## config.mk

```make
export PLATFORM = ihp-sg13g2
export DESIGN_NAME = uart_tx_cfg
export DESIGN_NICKNAME = d
export VERILOG_FILES = /design/src/rtl/uart_tx_cfg.sv
export SDC_FILE = /design/constraint.sdc
export NUM_CORES = 1
export LEC_CHECK = 0
export BUFFER_PORTS_ARGS = -buffer_cell sg13g2_buf_2
export CAP_MARGIN = 20
export CELL_PAD_IN_SITES_DETAIL_PLACEMENT = 1
export CELL_PAD_IN_SITES_GLOBAL_PLACEMENT = 1
export CORE_ASPECT_RATIO = 0.7
export CORE_MARGIN = 20
export CORE_UTILIZATION = 50
export DETAILED_ROUTE_END_ITERATION = 12
export GPL_TIMING_DRIVEN = 0
export PLACE_DENSITY = 0.78
export SYNTH_ARGS = -nofsm -noshare
export SYNTH_HDL_FRONTEND = slang
export SYNTH_SLANG_ARGS = --single-unit
```

## constraint.sdc

```tcl
create_clock -name SYSCLK -period 1.7 [get_ports SYSCLK]
set_clock_uncertainty 0.15 [all_clocks]
set_input_delay 0.17 -clock SYSCLK [delete_from_list [all_inputs] [get_ports SYSCLK]]
set_output_delay 0.17 -clock SYSCLK [all_outputs]
set_load 0.05 [all_outputs]
```

## src/rtl/uart_tx_cfg.sv

```systemverilog
// Configurable UART transmitter: small word FIFO feeding a start/data/parity/stop
// frame sequencer whose format is latched per frame.
module uart_tx_cfg #(
   parameter int CLK_DIV    = 434,
   parameter int FIFO_DEPTH = 4
) (
   input  logic       SYSCLK,
   input  logic       RST_B,
   input  logic [7:0] TX_DATA,
   input  logic       TX_VALID,
   output logic       TX_READY,
   input  logic [1:0] DATA_BITS,
   input  logic [1:0] PARITY_MODE,
   input  logic       STOP2,
   output logic       UART_TX_O,
   output logic       TX_BUSY,
   output logic [6:0] FIFO_LEVEL
);

   localparam int          AW       = (FIFO_DEPTH > 1) ? $clog2(FIFO_DEPTH) : 1;
   localparam logic [15:0] DIV_LAST = 16'(CLK_DIV - 1);
   localparam logic [6:0]  DEPTH_L  = 7'(FIFO_DEPTH);

   typedef enum logic [2:0] {
      ST_IDLE   = 3'd0,
      ST_START  = 3'd1,
      ST_DATA   = 3'd2,
      ST_PARITY = 3'd3,
      ST_STOP   = 3'd4
   } state_t;

   function automatic logic [7:0] width_mask(input logic [1:0] data_bits);
      logic [7:0] mask;
      case (data_bits)
         2'b00:   mask = 8'h1F;
         2'b01:   mask = 8'h3F;
         2'b10:   mask = 8'h7F;
         default: mask = 8'hFF;
      endcase
      return mask;
   endfunction

   // Even parity is the XOR of the sent bits; odd mode inverts it.
   function automatic logic parity_bit(input logic [7:0] data, input logic [1:0] mode);
      return (^data) ^ (mode == 2'b10);
   endfunction

   logic [7:0]    mem_r [FIFO_DEPTH];
   logic [AW-1:0] wr_ptr_r;
   logic [AW-1:0] rd_ptr_r;
   logic [6:0]    level_r;

   state_t        state_r;
   logic [15:0]   timer_r;
   logic          line_r;
   logic [7:0]    shift_r;
   logic [2:0]    bit_idx_r;
   logic [1:0]    fmt_bits_r;
   logic          par_en_r;
   logic          par_val_r;
   logic          stop2_r;
   logic          stop_cnt_r;

   logic          push_s;
   logic          pop_s;
   logic          empty_s;
   logic          bit_end_s;
   logic          last_stop_s;
   logic [2:0]    last_idx_s;
   logic [7:0]    head_s;

   // Handshake, pop decision and the masked head word for the next frame.
   always_comb begin
      empty_s     = (level_r == 7'd0);
      bit_end_s   = (timer_r == DIV_LAST);
      push_s      = TX_VALID && (level_r != DEPTH_L);
      last_stop_s = (state_r == ST_STOP) && bit_end_s && (!stop2_r || stop_cnt_r);
      pop_s       = !empty_s && ((state_r == ST_IDLE) || last_stop_s);
      last_idx_s  = {1'b0, fmt_bits_r} + 3'd4;
      head_s      = mem_r[rd_ptr_r] & width_mask(DATA_BITS);
   end

   // FIFO storage; contents need no reset because the level gates every read.
   always_ff @(posedge SYSCLK) begin
      if (push_s) begin
         mem_r[wr_ptr_r] <= TX_DATA;
      end
   end

   // FIFO pointers and occupancy.
   always_ff @(posedge SYSCLK or negedge RST_B) begin
      if (!RST_B) begin
         wr_ptr_r <= '0;
         rd_ptr_r <= '0;
         level_r  <= 7'd0;
      end else begin
         if (push_s) begin
            wr_ptr_r <= wr_ptr_r + AW'(1);
         end
         if (pop_s) begin
            rd_ptr_r <= rd_ptr_r + AW'(1);
         end
         case ({push_s, pop_s})
            2'b10:   level_r <= level_r + 7'd1;
            2'b01:   level_r <= level_r - 7'd1;
            default: level_r <= level_r;
         endcase
      end
   end

   // Frame sequencer owning state, bit timer and the registered serial line.
   always_ff @(posedge SYSCLK or negedge RST_B) begin
      if (!RST_B) begin
         state_r    <= ST_IDLE;
         timer_r    <= 16'd0;
         line_r     <= 1'b1;
         shift_r    <= 8'd0;
         bit_idx_r  <= 3'd0;
         fmt_bits_r <= 2'b00;
         par_en_r   <= 1'b0;
         par_val_r  <= 1'b0;
         stop2_r    <= 1'b0;
         stop_cnt_r <= 1'b0;
      end else begin
         case (state_r)
            ST_IDLE: begin
               timer_r <= 16'd0;
               line_r  <= 1'b1;
            end
            ST_START: begin
               if (bit_end_s) begin
                  state_r   <= ST_DATA;
                  timer_r   <= 16'd0;
                  bit_idx_r <= 3'd0;
                  line_r    <= shift_r[0];
               end else begin
                  timer_r <= timer_r + 16'd1;
               end
            end
            ST_DATA: begin
               if (bit_end_s) begin
                  timer_r <= 16'd0;
                  if (bit_idx_r == last_idx_s) begin
                     if (par_en_r) begin
                        state_r <= ST_PARITY;
                        line_r  <= par_val_r;
                     end else begin
                        state_r    <= ST_STOP;
                        line_r     <= 1'b1;
                        stop_cnt_r <= 1'b0;
                     end
                  end else begin
                     bit_idx_r <= bit_idx_r + 3'd1;
                     shift_r   <= {1'b0, shift_r[7:1]};
                     line_r    <= shift_r[1];
                  end
               end else begin
                  timer_r <= timer_r + 16'd1;
               end
            end
            ST_PARITY: begin
               if (bit_end_s) begin
                  state_r    <= ST_STOP;
                  timer_r    <= 16'd0;
                  line_r     <= 1'b1;
                  stop_cnt_r <= 1'b0;
               end else begin
                  timer_r <= timer_r + 16'd1;
               end
            end
            ST_STOP: begin
               if (bit_end_s) begin
                  timer_r <= 16'd0;
                  if (last_stop_s) begin
                     state_r <= ST_IDLE;
                  end else begin
                     stop_cnt_r <= 1'b1;
                  end
               end else begin
                  timer_r <= timer_r + 16'd1;
               end
            end
            default: begin
               state_r <= ST_IDLE;
               timer_r <= 16'd0;
               line_r  <= 1'b1;
            end
         endcase
         // A pop always starts a frame, from IDLE or straight out of the last stop bit.
         if (pop_s) begin
            state_r    <= ST_START;
            timer_r    <= 16'd0;
            line_r     <= 1'b0;
            shift_r    <= head_s;
            fmt_bits_r <= DATA_BITS;
            par_en_r   <= (PARITY_MODE == 2'b01) || (PARITY_MODE == 2'b10);
            par_val_r  <= parity_bit(head_s, PARITY_MODE);
            stop2_r    <= STOP2;
         end
      end
   end

   assign TX_READY   = (level_r != DEPTH_L);
   assign FIFO_LEVEL = level_r;
   assign UART_TX_O  = line_r;
   assign TX_BUSY    = (state_r != ST_IDLE) || !empty_s;

endmodule

```

* Word level (Yosys, flattened, before mapping)
Memories as Yosys holds them, arrays and structs flattened.
Index checks and enable logic that the tools add are counted.
Widths: inputs -> output; s select.
** Storage, ports and cells
- Register bits after elaboration :: 48
- RAM bits :: 32
- Input port bits :: 16
- Output and inout port bits :: 10
- Word-level logic and storage cells :: 117
- Memories :: 1
** Memories
- mem_r :: depth 4, bits a word 8, read ports 1, clocked after memory_dff 0, wr ports 1, line 48 : logic [7:0] mem_r [FIFO_DEPTH];
** Cells by class
- $add $sub $neg :: 7
- Equality and inequality tests :: 30
- Multiplexer cells :: 38
- Bitwise logic cells :: 2
- Reductions and logical operators :: 26
** Operators by type and width (number)
- $mux 16 :: 3
- $mux 3 :: 11
- $mux 8 :: 4
- $pmux 8 s3 :: 1
- $ne 2x2->1 const B :: 11
- $ne 3x3->1 const B :: 6
- $add 16x1->16 const B :: 1
- $eq 16x9->1 const B :: 1
- $pmux 3 s5 :: 1
- $mux 1 :: 14
- $pmux 7 s2 :: 1
- $reduce_and 7->1 :: 2
- $and 8x8->8 :: 1
- $reduce_and 4->1 :: 2
- $reduce_bool 2->1 :: 4
- $reduce_xor 8->1 :: 1
- $add 7x1->7 const B :: 1
- $logic_not 7->1 :: 1
- $ne 7x3->1 const B :: 1
- $sub 7x1->7 const B :: 1
- $eq 2x1->1 const B :: 3
- $eq 2x2->1 const B :: 3
- $eq 3x2->1 const B :: 2
- $pmux 3 s2 :: 1
- other kinds (17) :: 26

* Depth between registers and ports, before layout
Gate-level depths: netlist (run 1).
- Word-level depth :: 7
- Gate-level depth with buffers :: 9

* Least setup slack after synthesis (run 1)
No wires, ideal clock.
- Path kind :: register -> register
- Start point :: register level_r[0], in the netlist FIFO_LEVEL[0]
- End point :: memory mem_r[0][0]
- Setup time :: 122 ps
- Data arrival time :: 1468 ps
- Data required time :: 1428 ps
- Path slack :: -39 ps
- Stages on the path, launching flop included :: 8
- Buffers on the path :: 1
- Period minus slack after synthesis :: 1739 ps
- Path through :: dfrbpq_1 buf_2 nor2_1 and2_1 nand2_1 nand2_1 nor3_2 mux2_1
** On the way
- Longest elaborated chain between the ends :: 4
** RTL lines
- start: declaration :: line 51 : logic [6:0] level_r;
- start signal: assignment :: line 104 : 2'b10: level_r <= level_r + 7'd1;
- start signal: assignment :: line 105 : 2'b01: level_r <= level_r - 7'd1;
- start signal: assignment :: line 106 : default: level_r <= level_r;
- $ne 7x3->1
- net TX_READY :: line 11 : output logic TX_READY,
- $logic_and 1x1->1 :: line 76 : push_s = TX_VALID && (level_r != DEPTH_L);
- $mux 1 :: line 85 : if (push_s) begin
- $mux 1 (not written as such) :: line 86 : mem_r[wr_ptr_r] <= TX_DATA;
- end: declaration :: line 48
The timed path passes the listed nets, and every way through them passes these cells.

* Final worst setup path (run 1)
- Start point :: register timer_r[1]
- End point :: register level_r[6], in the netlist FIFO_LEVEL[6]
** On the way
- Longest elaborated chain between the ends :: 7
- Elaborated cells between the ends (all ways) :: 9
** RTL lines
- start: declaration :: line 54 : logic [15:0] timer_r;
- start signal: assignment :: line 137 : timer_r <= timer_r + 16'd1;
- start signal: assignment :: line 158 : timer_r <= timer_r + 16'd1;
- start signal: assignment :: line 168 : timer_r <= timer_r + 16'd1;
- $eq 16x9->1 * :: line 75 : bit_end_s = (timer_r == DIV_LAST);
- $logic_and 1x1->1 * (2 in series) :: line 77 : last_stop_s = (state_r == ST_STOP) && bit_end_s && (!stop2_r || stop_cnt_r);
- $logic_or 1x1->1 * :: line 78 : pop_s = !empty_s && ((state_r == ST_IDLE) || last_stop_s);
- $logic_and 1x1->1 * :: line 78
- $eq 2x1->1 / $eq 2x2->1 (equally long branches) :: line 103 : case ({push_s, pop_s})
- $pmux 7 s2 / $reduce_bool 2->1 (equally long branches)
Every way passes the cells marked *; elsewhere a longest branch is shown, timed or not.
A chain may end at the register's enable or synchronous reset.

==> key figures, run 1 <==
Finish
  – Antenna diodes: 0
  – Final Util: 64.4%
  – NumNets Final: 509
  – Area Growth Syn to Fin: 24.7%
  – Share of layout cells above drive strength 1: 18.3%

STA
  – Final hold violation count: 0
  – Setup WS post-layout: -0.00229 ns
  – Slew Limit Headroom: 88.3%
  – Worst Tran Pin Value: 0.292 ns
  – RSZ-0062 raised after global routing: true
  – Maximum clock rate: 0.587 GHz
  – # setup viols final: 2
  – Max-fanout violation count: 1
  – Min Tclk post-route: 1.70 ns
  – Setup TNS: -0.00419 ns
  – Slew Limit Fails: 0
  – Fin crit share: 100%

Synth
  – Synth warn: 1
  – Area share of the largest cell type after synthesis: 53.4%
  – Post-synthesis simple-gate area fraction: 15.2%
  – Register area share after synthesis: 53.4%
  – Compound-cell area share of the yosys netlist: 6.50%
  – Seq cells post-synth: 80
  – Unique masters post-synth: 34
  – Cell taking the most area after synthesis: dfrbpq_1
  – Largest family of logic cells by synthesized area: simple AND/OR/NAND/NOR gates
  – Top area cells in the synthesized netlist: dfrbpq_1, mux2_1, xnor2_1
  – Synth Area per Inst: 20.0 sq um
  – Commonest cells post-synth: dfrbpq_1, mux2_1, nor2_1
  – Xor and xnor area share after synthesis: 7.32%
  – Post-Syn Area: 0.00734 sq mm
  – Most common cell in the netlist: dfrbpq_1
  – Top_reg_cell synth: dfrbpq_1
  – Mapped Cells: 367
  – Portion of netlist area occupied by mux cells: 14.3%

Setup path
  – Kind of critical path: reg2reg
  – Crit path required time: 1.71 ns
  – CP delay by family, top: simple AND/OR/NAND/NOR gates
  – Cell depth of the worst flop-to-flop path: 8
  – Slowest stage cell, crit path: nand4_1
  – CP bufs+invs: 1
  – CP Depth: 8
  – Crit-path max FO: 5
  – Worst Setup End Kind: flop
  – CP cell instances: nor4_2, nand4_1, buf_2, nor3_2, nor2_2, nor4_1, a21oi_1, xnor2_1
  – Worst setup SP type: flop
  – FF-to-FF Start: timer_r[1]$_DFF_PN0_
  – Worst setup path end: FIFO_LEVEL[6]$_DFFE_PN0P_
  – R2r setup slk: -0.002 ns
  – Reg2reg end: FIFO_LEVEL[6]$_DFFE_PN0P_
  – CP max stage delay: 0.20 ns
  – CP Launch Point: timer_r[1]$_DFF_PN0_
  – Worst Path Arrival: 1.71 ns

GRT
  – All-Layer GR Usage: 6.97%
  – Largest net degree at the start of global routing: 17
  – Initial antenna violation count: 0
  – First-pass GRT wire length: 20,800 um
  – Global route total overflow: 0
  – Vias in the first global route: 3,254

Placed design
  – Worst slack, placed: -0.185 ns
  – Port bufs: 25
  – GPL Wtd Cong: 0.470
  – Hpwl dp: 9450 um

Die
  – Initial Util: 51.7%
  – Ports: 26
  – Core region area: 0.0142 sq mm
  – Die footprint: 0.0261 sq mm
  – Die height: 141 um
  – FP Rows: 26
  – N_taps: 0
  – Die width: 185 um

Pwr
  – Combinational share of power: 18.6%
  – Switching fraction of total power: 21.0%
  – VDD IR max: 8930 uV
  – Static Leak: 338 nW
  – Int Power: 5.27 mW
  – Sequential Power Share: 51.4%
  – Clock power frac: 30.0%
  – Power Dens Cells: 730 mW/mm^2
  – Psw: 1.40 mW
  – Power, Total: 6.67 mW

Clock tree
  – CTS tree: done
  – TritonCTS Sinks: 80
  – Clock Path Buffers: 2
  – Clk slew on worst S/H paths: 0.03 ns
  – CTS Root Buffer Type: buf_8
  – H-tree depth: 4
  – Later-pin clock latency in the skew report: 0.30 ns
  – Cts bufs inserted: 17

Drt
  – Drt total wl: 13,200 um
  – Routed vias/inst: 5.97
  – Wire length per cell: 26.8 um
  – Vias: 2,931
  – DRC: 0
  – Starting DRT DRC Count: 121
  – First-pass detailed-route iteration total: 4
  – Post-DRT Antenna Nets: 0

Outcome
  – Failing checks: fanout limit, setup timing
  – Status: finished with violations

Worst hold path
  – Tightest Hold Check Type: in2async

Job
  – Max cap viols: 0
-- kinds of logic after synthesis --
kind of cell | count (synthesis)
compound gates | 49
mux | 49
buf+inv | 27
other cells | 1
flops | 80
simple gates | 124
xor+xnor | 37
-- layout by cell type, fill, tap and decap left out, types with 3 or more instances in the layout --
master	count
nor3_2	4
nand3_1	10
tiehi	32
nor2_2	4
buf_1	32
nand4_1	7
mux4_1	8
buf_8	5
nor2_1	33
inv_1	13
or2_1	5
a21oi_1	21
mux2_1	41
o21ai_1	20
nand2_1	23
dlygate4sd3_1	12
nor2b_1	8
a21oi_2	3
nor4_1	3
dfrbpq_1	73
dfrbpq_2	7
nor3_1	7
xor2_1	9
xnor2_1	28
nand2b_1	4
buf_4	9
buf_2	33
and2_1	4
buf_16	16
nor4_2	3
-- stage by stage --
stage / instance area, sq um / hold slack, ns / std cells
2_1_floorplan: 7560 / 0.112 / 398
3_3_place_gp: 7790 / 0.127 / 423
3_5_place_dp: 7920 / 0.131 / 441
4_1_cts: 8960 / 0.0175 / 476
5_1_grt: 9140 / 0.0451 / 491
6_report: 9140 / 0.0379 / 491
-- how the worst min path moves through the flow --
stage                           endpoint  slack [ns]  depth (start not counted)
2_1_floorplan      par_val_r$_DFFE_PN0P_        0.11                          2
6_report        bit_idx_r[2]$_DFFE_PN0P_        0.04                          2
3_3_place_gp      stop_cnt_r$_DFFE_PN0P_        0.13                          2
3_5_place_dp      stop_cnt_r$_DFFE_PN0P_        0.13                          2
4_1_cts        FIFO_LEVEL[1]$_DFFE_PN0P_        0.02                          4
5_1_grt           state_r[0]$_DFFE_PN0P_        0.05                          2
-- area by class of cell --
type,instances,area [sq um]
tie,32,232
buffer,12,154
multi-input combinational,259,3210
clock buffer,17,749
sequential,80,3930
inverter,13,70.8
timing repair buffer,78,798
fill,834,5050
-- flip-flops by register name (all words and copies together) (netlist names) --
name / flops
mem_r: 32
timer_r: 16
shift_r: 8
FIFO_LEVEL: 7
bit_idx_r: 3
state_r: 3
fmt_bits_r: 2
rd_ptr_r: 2
wr_ptr_r: 2
UART_TX_O: 1
par_en_r: 1
par_val_r: 1
stop2_r: 1
stop_cnt_r: 1
-- repair_timing --
action | CTS | global route
resized for setup | 7 | 22
hold buffers | 12 | 0
hold endpoints to repair | 38 | 0
setup buffers | 8 | 15
pin swaps | 8 | 6
setup endpoints to repair | 50 | 34
-- power by group through the flow --
stage	Sequential, mW	Combinational (mW)	Clock, mW
final	3.43	1.24	2.00
after global placement	3.43	1.13	0
after CTS	3.43	1.24	2.02
after global routing	3.47	1.34	2.08
after floorplan	3.50	0.793	0
after detailed placement	3.45	1.18	0
-- metal layers --
metal	global-route usage (%)	vias up	routed length, um
Metal1	-	1559	-
Metal2	16.8	1345	7130
Metal3	11.6	27	5920
Metal4	0	0	123
Metal5	0	-	0
Note: power is estimated with default switching activity, not from simulation.
==> run 2, diff against run 1 <==
Settings changed: ABC_AREA from default to 1, CORE_UTILIZATION 50 to 48, PLACE_DENSITY 0.78 to 0.79.
==> run 2 against run 1 <==
- routed wire length is 61% higher
- critical path type unchanged
- first-iteration DRC count increased to 3.2 times the previous value
- sequential share of layout area fell by 4.4 points
- global-route usage grew 1.4 points
- critical endpoint is now bit_idx_r[2]$_DFFE_PN0P_
- the flow still finishes with violations (fanout limit, setup timing)
- fmax shrank 8.2%
- register-to-register slack worse by 0.15 ns
- cell count up 44%
- sequential power is 1% lower
==> key figures, run 2 <==
Drt
  – DRC: 0
  – Vias: 4,356
  – Post-DRT Antenna Nets: 0
  – Wire length per cell: 30.1 um
  – Routed vias/inst: 6.18
  – Starting DRT DRC Count: 391
  – Drt total wl: 21,300 um
  – First-pass detailed-route iteration total: 5

Setup path
  – Kind of critical path: reg2reg
  – Worst Path Arrival: 1.87 ns
  – Worst Setup End Kind: flop
  – CP bufs+invs: 4
  – Crit path required time: 1.72 ns
  – CP cell instances: nor2_2, nand2_2, nor2_2, nand4_1, nand2_2, buf_1, nand2_2, buf_8, buf_16, nand2_2, o21ai_1, nor2_2, nand2_2, inv_2, nor2_2, nor3_2
  – Worst setup SP type: flop
  – CP delay by family, top: simple AND/OR/NAND/NOR gates
  – CP max stage delay: 0.21 ns
  – Slowest stage cell, crit path: dfrbpq_2
  – Most used cell, CP: nand2_2
  – Crit-path max FO: 6

Pwr
  – Power Dens Cells: 671 mW/mm^2
  – Power, Total: 6.87 mW
  – VDD IR max: 9040 uV
  – Static Leak: 269 nW

STA
  – Maximum clock rate: 0.539 GHz
  – # setup viols final: 30
  – Final hold violation count: 0
  – Slew Limit Fails: 0
  – Min Tclk post-route: 1.86 ns
  – Max-fanout violation count: 1
  – Setup WS post-layout: -0.155 ns
  – RSZ-0062 raised after global routing: true
  – Fin crit share: 109%
  – Worst Tran Pin Value: 0.314 ns
  – Slew Limit Headroom: 87.5%

Outcome
  – Status: finished with violations
  – Failing checks: fanout limit, setup timing

Finish
  – Share of layout cells above drive strength 1: 23.7%
  – Antenna diodes: 0
  – Area Growth Syn to Fin: 36.5%
  – NumNets Final: 708
  – FF/Latch Area: 0.00395 sq mm
  – Post-route insts no fill: 705
  – Most frequent cells in the layout: buf_1, nand2_1, o21ai_1, dfrbpq_1, inv_1
  – Final Util: 70.0%
  – Area of the multi-input gates: 0.00319 sq mm
  – FILL cells: 947
  – Commonest non-fill, non-tap cell in the layout: buf_1
  – Largest regs: mem_r: 32 flops, timer_r: 16 flops, shift_r: 8 flops
  – Most flop-heavy register: mem_r
  – Largest register FFs: 32

Synth
  – Mapped Cells: 504
  – Commonest cells post-synth: nand2_1, dfrbpq_1, o21ai_1
  – Synth warn: 1
  – Synth Area per Inst: 14.9 sq um
  – Seq cells post-synth: 80
  – Top_reg_cell synth: dfrbpq_1
  – Cell taking the most area after synthesis: dfrbpq_1
  – Register area share after synthesis: 52.2%
  – Post-Syn Area: 0.00750 sq mm
  – Area share of the largest cell type after synthesis: 52.2%
  – Top area cells in the synthesized netlist: dfrbpq_1, nand2_1, o21ai_1
  – Unique masters post-synth: 29
  – Most common cell in the netlist: nand2_1

GRT
  – All-Layer GR Usage: 8.41%
  – Largest net degree at the start of global routing: 17
  – Initial antenna violation count: 0
  – Vias in the first global route: 3,949
  – Global route total overflow: 0
  – First-pass GRT wire length: 26,300 um

Clock tree
  – Clock Path Buffers: 2
  – Clk slew on worst S/H paths: 0.03 ns
  – TritonCTS Sinks: 80
  – Cts bufs inserted: 17
  – CTS Root Buffer Type: buf_8
  – Later-pin clock latency in the skew report: 0.30 ns
  – H-tree depth: 4
  – CTS tree: done

Die
  – Ports: 26
  – Die footprint: 0.0274 sq mm
  – FP Rows: 26
  – Initial Util: 51.3%
  – Die width: 189 um
  – N_taps: 0
  – Die height: 145 um
  – Core region area: 0.0146 sq mm

Worst hold path
  – Tightest Hold Check Type: reg2reg

Placed design
  – Placed insts: 583
  – GPL Wtd Cong: 0.486
  – Port bufs: 25
  – Hpwl dp: 11,700 um

Job
  – Max cap viols: 0
## run 2: cell types whose count changed after synthesis, moves of 8 or more
cell | previous run | this run
nand2_1 | 25 | 90
mux2_1 | 41 | 1
buf_1 | 5 | 16
mux4_1 | 8 | 0
nor2_1 | 35 | 48
nor3_1 | 7 | 19
nand2_2 | 0 | 16
inv_1 | 13 | 53
xnor2_1 | 28 | 13
o21ai_1 | 20 | 66
## run 2: worst min-delay path, cell delays in order (launching register included)
cell and delay [ns]:
dfrbpq_1 0.17, nand2_1 0.04, o21ai_1 0.04
## run 2: routing by layer
metal,GRT usage [%],routed length [um],vias to the layer above
Metal3,12.9,8390,205
Metal2,21.8,11300,2111
Metal1,-,-,2038
Metal5,0,15,-
Metal4,0,1520,2
## run 2: cell type report
cell class / instances / share of cell area (%)
clock buffer: 32 / 8.38
multi-input combinational: 341 / 31.2
buffer: 16 / 1.67
sequential: 80 / 38.6
timing repair buffer: 143 / 14.0
inverter: 61 / 3.97
tie: 32 / 2.27
## run 2: power by group
part | internal [mW] | switching [mW] | total [mW]
sequential | 3.16 | 0.226 | 3.39
clock | 1.51 | 0.679 | 2.19
combinational | 0.490 | 0.807 | 1.30
total | 5.16 | 1.71 | 6.87
## run 2: timing repair
action                                 4_1_cts  5_1_grt
setup buffers                               24       62
hold buffers                                14        0
setup endpoints to repair                   51       51
endpoints found under the hold margin       38        0
gates resized for setup                     43       55
pin swaps                                   14       34
## run 2: cell families (layout without fill, tap and decap cells)
logic type,count (synthesis),count (layout),share of synthesized area [%]
muxes,1,1,0.242
and+or+nand+nor,223,223,24.7
AOI/OAI and AO/OA,100,100,12.3
DFF,80,80,52.2
buffers and inverters,82,252,7.16
other,1,32,0.0967
xor gates and xnor gates,17,17,3.29
## run 2: path summary, 6_finish.rpt
path                                             from                         to  slack, ns  cells past startpoint
worst max-delay path             timer_r[2]$_DFF_PN0_   bit_idx_r[2]$_DFFE_PN0P_      -0.16                     16
worst min-delay path            mem_r[2][0]$_DFFE_PP_      mem_r[2][0]$_DFFE_PP_       0.14                      2
worst max register to register   timer_r[2]$_DFF_PN0_   bit_idx_r[2]$_DFFE_PN0P_      -0.16                     16
worst min register to register  mem_r[2][0]$_DFFE_PP_      mem_r[2][0]$_DFFE_PP_       0.14                      2
max in group asynchronous                       RST_B  fmt_bits_r[1]$_DFFE_PN0P_       0.79                      4
min in group asynchronous                       RST_B       timer_r[4]$_DFF_PN0_       0.24                      3
## run 2: metrics by stage
stage          cell area (sq um)  TNS [ns]  setup WS [ns]  hold slack, ns
3_5_place_dp                8140     -4.18         -0.334           0.132
4_1_cts                     9530   -0.0613        -0.0322           0.142
2_1_floorplan               7750   -0.0485        -0.0335           0.115
6_report                   10200     -2.00         -0.155           0.140
3_3_place_gp                7970   -0.0784        -0.0536           0.127
5_1_grt                    10200     -6.26         -0.289           0.154
==> run 3, diff against run 2 <==
Settings changed: GPL_TIMING_DRIVEN 0 to default.
Clock period 1.7 ns to 2 ns, I/O delays scaled along.
==> run 3 against run 2 <==
- the flow finishes with violations (fanout limit)
- worst hold slack lost 0.13 ns
- count of clock-buffer cells in the layout shrank 15
- non-clock buffer count shrank 92
- via count shrank 21%
- combinational power shrank 26%
- flip-flop and latch count is the same
- setup slack gained 0.26 ns
==> key figures, run 3 (same netlist as run 2, synthesis figures left out) <==
Finish
  – Share of layout cells above drive strength 1: 13.5%
  – Most flop-heavy register: mem_r
  – NumNets Final: 616
  – Post-route cell area: 0.00894 sq mm
  – Commonest non-fill, non-tap cell in the layout: nand2_1
  – Largest regs: mem_r: 32 flops, timer_r: 16 flops, shift_r: 8 flops
  – Antenna diodes: 0
  – FILL cells: 964
  – Most frequent cells in the layout: nand2_1, dfrbpq_1, o21ai_1, inv_1, nor2_1
  – Largest register FFs: 32
  – FF/Latch Area: 0.00392 sq mm
  – Area of the multi-input gates: 0.00305 sq mm
  – Area Growth Syn to Fin: 19.1%

Job
  – Max cap viols: 0

Worst hold path
  – Tightest Hold Check Type: in2reg

Clock tree
  – Cts bufs inserted: 17
  – CTS Root Buffer Type: buf_8
  – Clock Path Buffers: 2
  – TritonCTS Sinks: 80
  – Clk slew on worst S/H paths: 0.03 ns
  – H-tree depth: 4
  – CTS tree: done
  – Later-pin clock latency in the skew report: 0.29 ns

Setup path
  – CP bufs+invs: 1
  – CP max stage delay: 0.21 ns
  – R2r setup slk: 0.11 ns
  – Worst setup SP type: flop
  – Cell depth of the worst flop-to-flop path: 16
  – CP cell instances: nor2_1, nand2_1, nor2_1, nand4_1, nand2_2, nand3_1, buf_4, nand2_1, a21oi_2, nor2_1, nand2_2, nand2_2, o21ai_1, nand3_1, nand2_1, nand2_1
  – CP delay by family, top: simple AND/OR/NAND/NOR gates
  – Crit path required time: 2.02 ns
  – Worst setup path end: FIFO_LEVEL[6]$_DFFE_PN0P_
  – FF-to-FF Start: timer_r[15]$_DFF_PN0_
  – Kind of critical path: reg2reg
  – CP Launch Point: timer_r[15]$_DFF_PN0_
  – Worst Setup End Kind: flop
  – Slowest stage cell, crit path: nand4_1
  – CP Depth: 16
  – Reg2reg end: FIFO_LEVEL[6]$_DFFE_PN0P_
  – Crit-path max FO: 8
  – Most used cell, CP: nand2_1
  – Worst Path Arrival: 1.92 ns

Placed design
  – GPL Wtd Cong: 0.484
  – DP Area: 0.00801 sq mm
  – Hpwl dp: 10,700 um
  – Port bufs: 25
  – Worst slack, placed: 0.104 ns

Drt
  – Routed vias/inst: 5.76
  – Vias: 3,443
  – DRC: 0
  – Post-DRT Antenna Nets: 0
  – Starting DRT DRC Count: 144
  – First-pass detailed-route iteration total: 4
  – Wire length per cell: 23.5 um
  – Drt total wl: 14,000 um

Pwr
  – Combinational share of power: 17.5%
  – Sequential Power Share: 51.6%
  – VDD IR max: 11,500 uV
  – Psw: 1.27 mW
  – Power Dens Cells: 616 mW/mm^2
  – Static Leak: 350 nW
  – Int Power: 4.23 mW
  – Power, Total: 5.51 mW
  – Clock power frac: 30.8%
  – Switching fraction of total power: 23.2%

GRT
  – Largest net degree at the start of global routing: 17
  – Initial antenna violation count: 0
  – Global route total overflow: 0
  – All-Layer GR Usage: 7.00%
  – Vias in the first global route: 3,700
  – First-pass GRT wire length: 22,600 um

Die
  – Ports: 26
  – N_taps: 0
  – FP Rows: 26
  – Die height: 145 um
  – Initial Util: 51.3%
  – Die width: 189 um
  – Die footprint: 0.0274 sq mm
  – Core region area: 0.0146 sq mm

STA
  – Final hold violation count: 0
  – Fin crit share: 94.6%
  – Slew Limit Fails: 0
  – Max-fanout violation count: 1
  – Min Tclk post-route: 1.89 ns
  – Maximum clock rate: 0.528 GHz
  – Worst Tran Pin Value: 0.308 ns
  – Slew Limit Headroom: 87.7%
  – RSZ-0062 raised after global routing: true
  – Hold slack: 0.0113 ns
  – Setup WS post-layout: 0.107 ns
  – # setup viols final: 0

Outcome
  – Failing checks: fanout limit
  – Status: finished with violations
## run 3: layout make-up
cell class | instances | share of cell area (%)
Multi-Input combinational cell | 341 | 34.1
Clock buffer | 17 | 8.39
Timing Repair Buffer | 67 | 6.94
Sequential cell | 80 | 43.9
Inverter | 61 | 4.08
Tie cell | 32 | 2.60
## run 3: per-layer routing
layer	routed length, um	track usage [%]
Metal5	0	0
Metal2	7640	16.9
Metal3	6360	11.7
Metal4	53	0
## run 3: what timing repair did
item	CTS	global route
endpoints found under the setup margin	0	6
setup buffers	0	2
endpoints found under the hold margin	17	0
resized for setup	0	3
hold buffers	9	0
## run 3: per-stage QoR
step | TNS (ns) | instances | utilization, %
floorplan | 0 | 535 | -
global placement | 0 | 571 | 54.8
detailed placement | 0 | 571 | 54.8
CTS | 0 | 597 | 60.9
global route | -0.0883 | 598 | 61.1
finish | 0 | 598 | 61.1
## run 3: worst min-delay path by stage
stage / from / end / slack, ns / depth (start not counted)
final: TX_DATA[1] / mem_r[0][1]$_DFFE_PP_ / 0.01 / 3
after global routing: DATA_BITS[1] / fmt_bits_r[1]$_DFFE_PN0P_ / 0.02 / 3
after CTS: TX_DATA[3] / mem_r[1][3]$_DFFE_PP_ / 0.002 / 3
after detailed placement: shift_r[7]$_DFFE_PN0P_ / shift_r[7]$_DFFE_PN0P_ / 0.13 / 2
after global placement: shift_r[7]$_DFFE_PN0P_ / shift_r[7]$_DFFE_PN0P_ / 0.12 / 2
after floorplan: shift_r[7]$_DFFE_PN0P_ / shift_r[7]$_DFFE_PN0P_ / 0.11 / 2
## run 3: power groups by stage
| stage | Clock, mW | Combinational, mW | Sequential [mW] |
|---|---|---|---|
| floorplan | 0 | 0.584 | 2.92 |
| finish | 1.70 | 0.965 | 2.84 |
| global placement | 0 | 0.896 | 2.85 |
| global route | 1.77 | 1.08 | 2.87 |
| CTS | 1.72 | 0.970 | 2.85 |
| detailed placement | 0 | 0.941 | 2.86 |
## run 3: worst min-delay path, stage by stage
cell	delay (ns)
buf_2	0.06
inv_1	0.08
o21ai_1	0.08
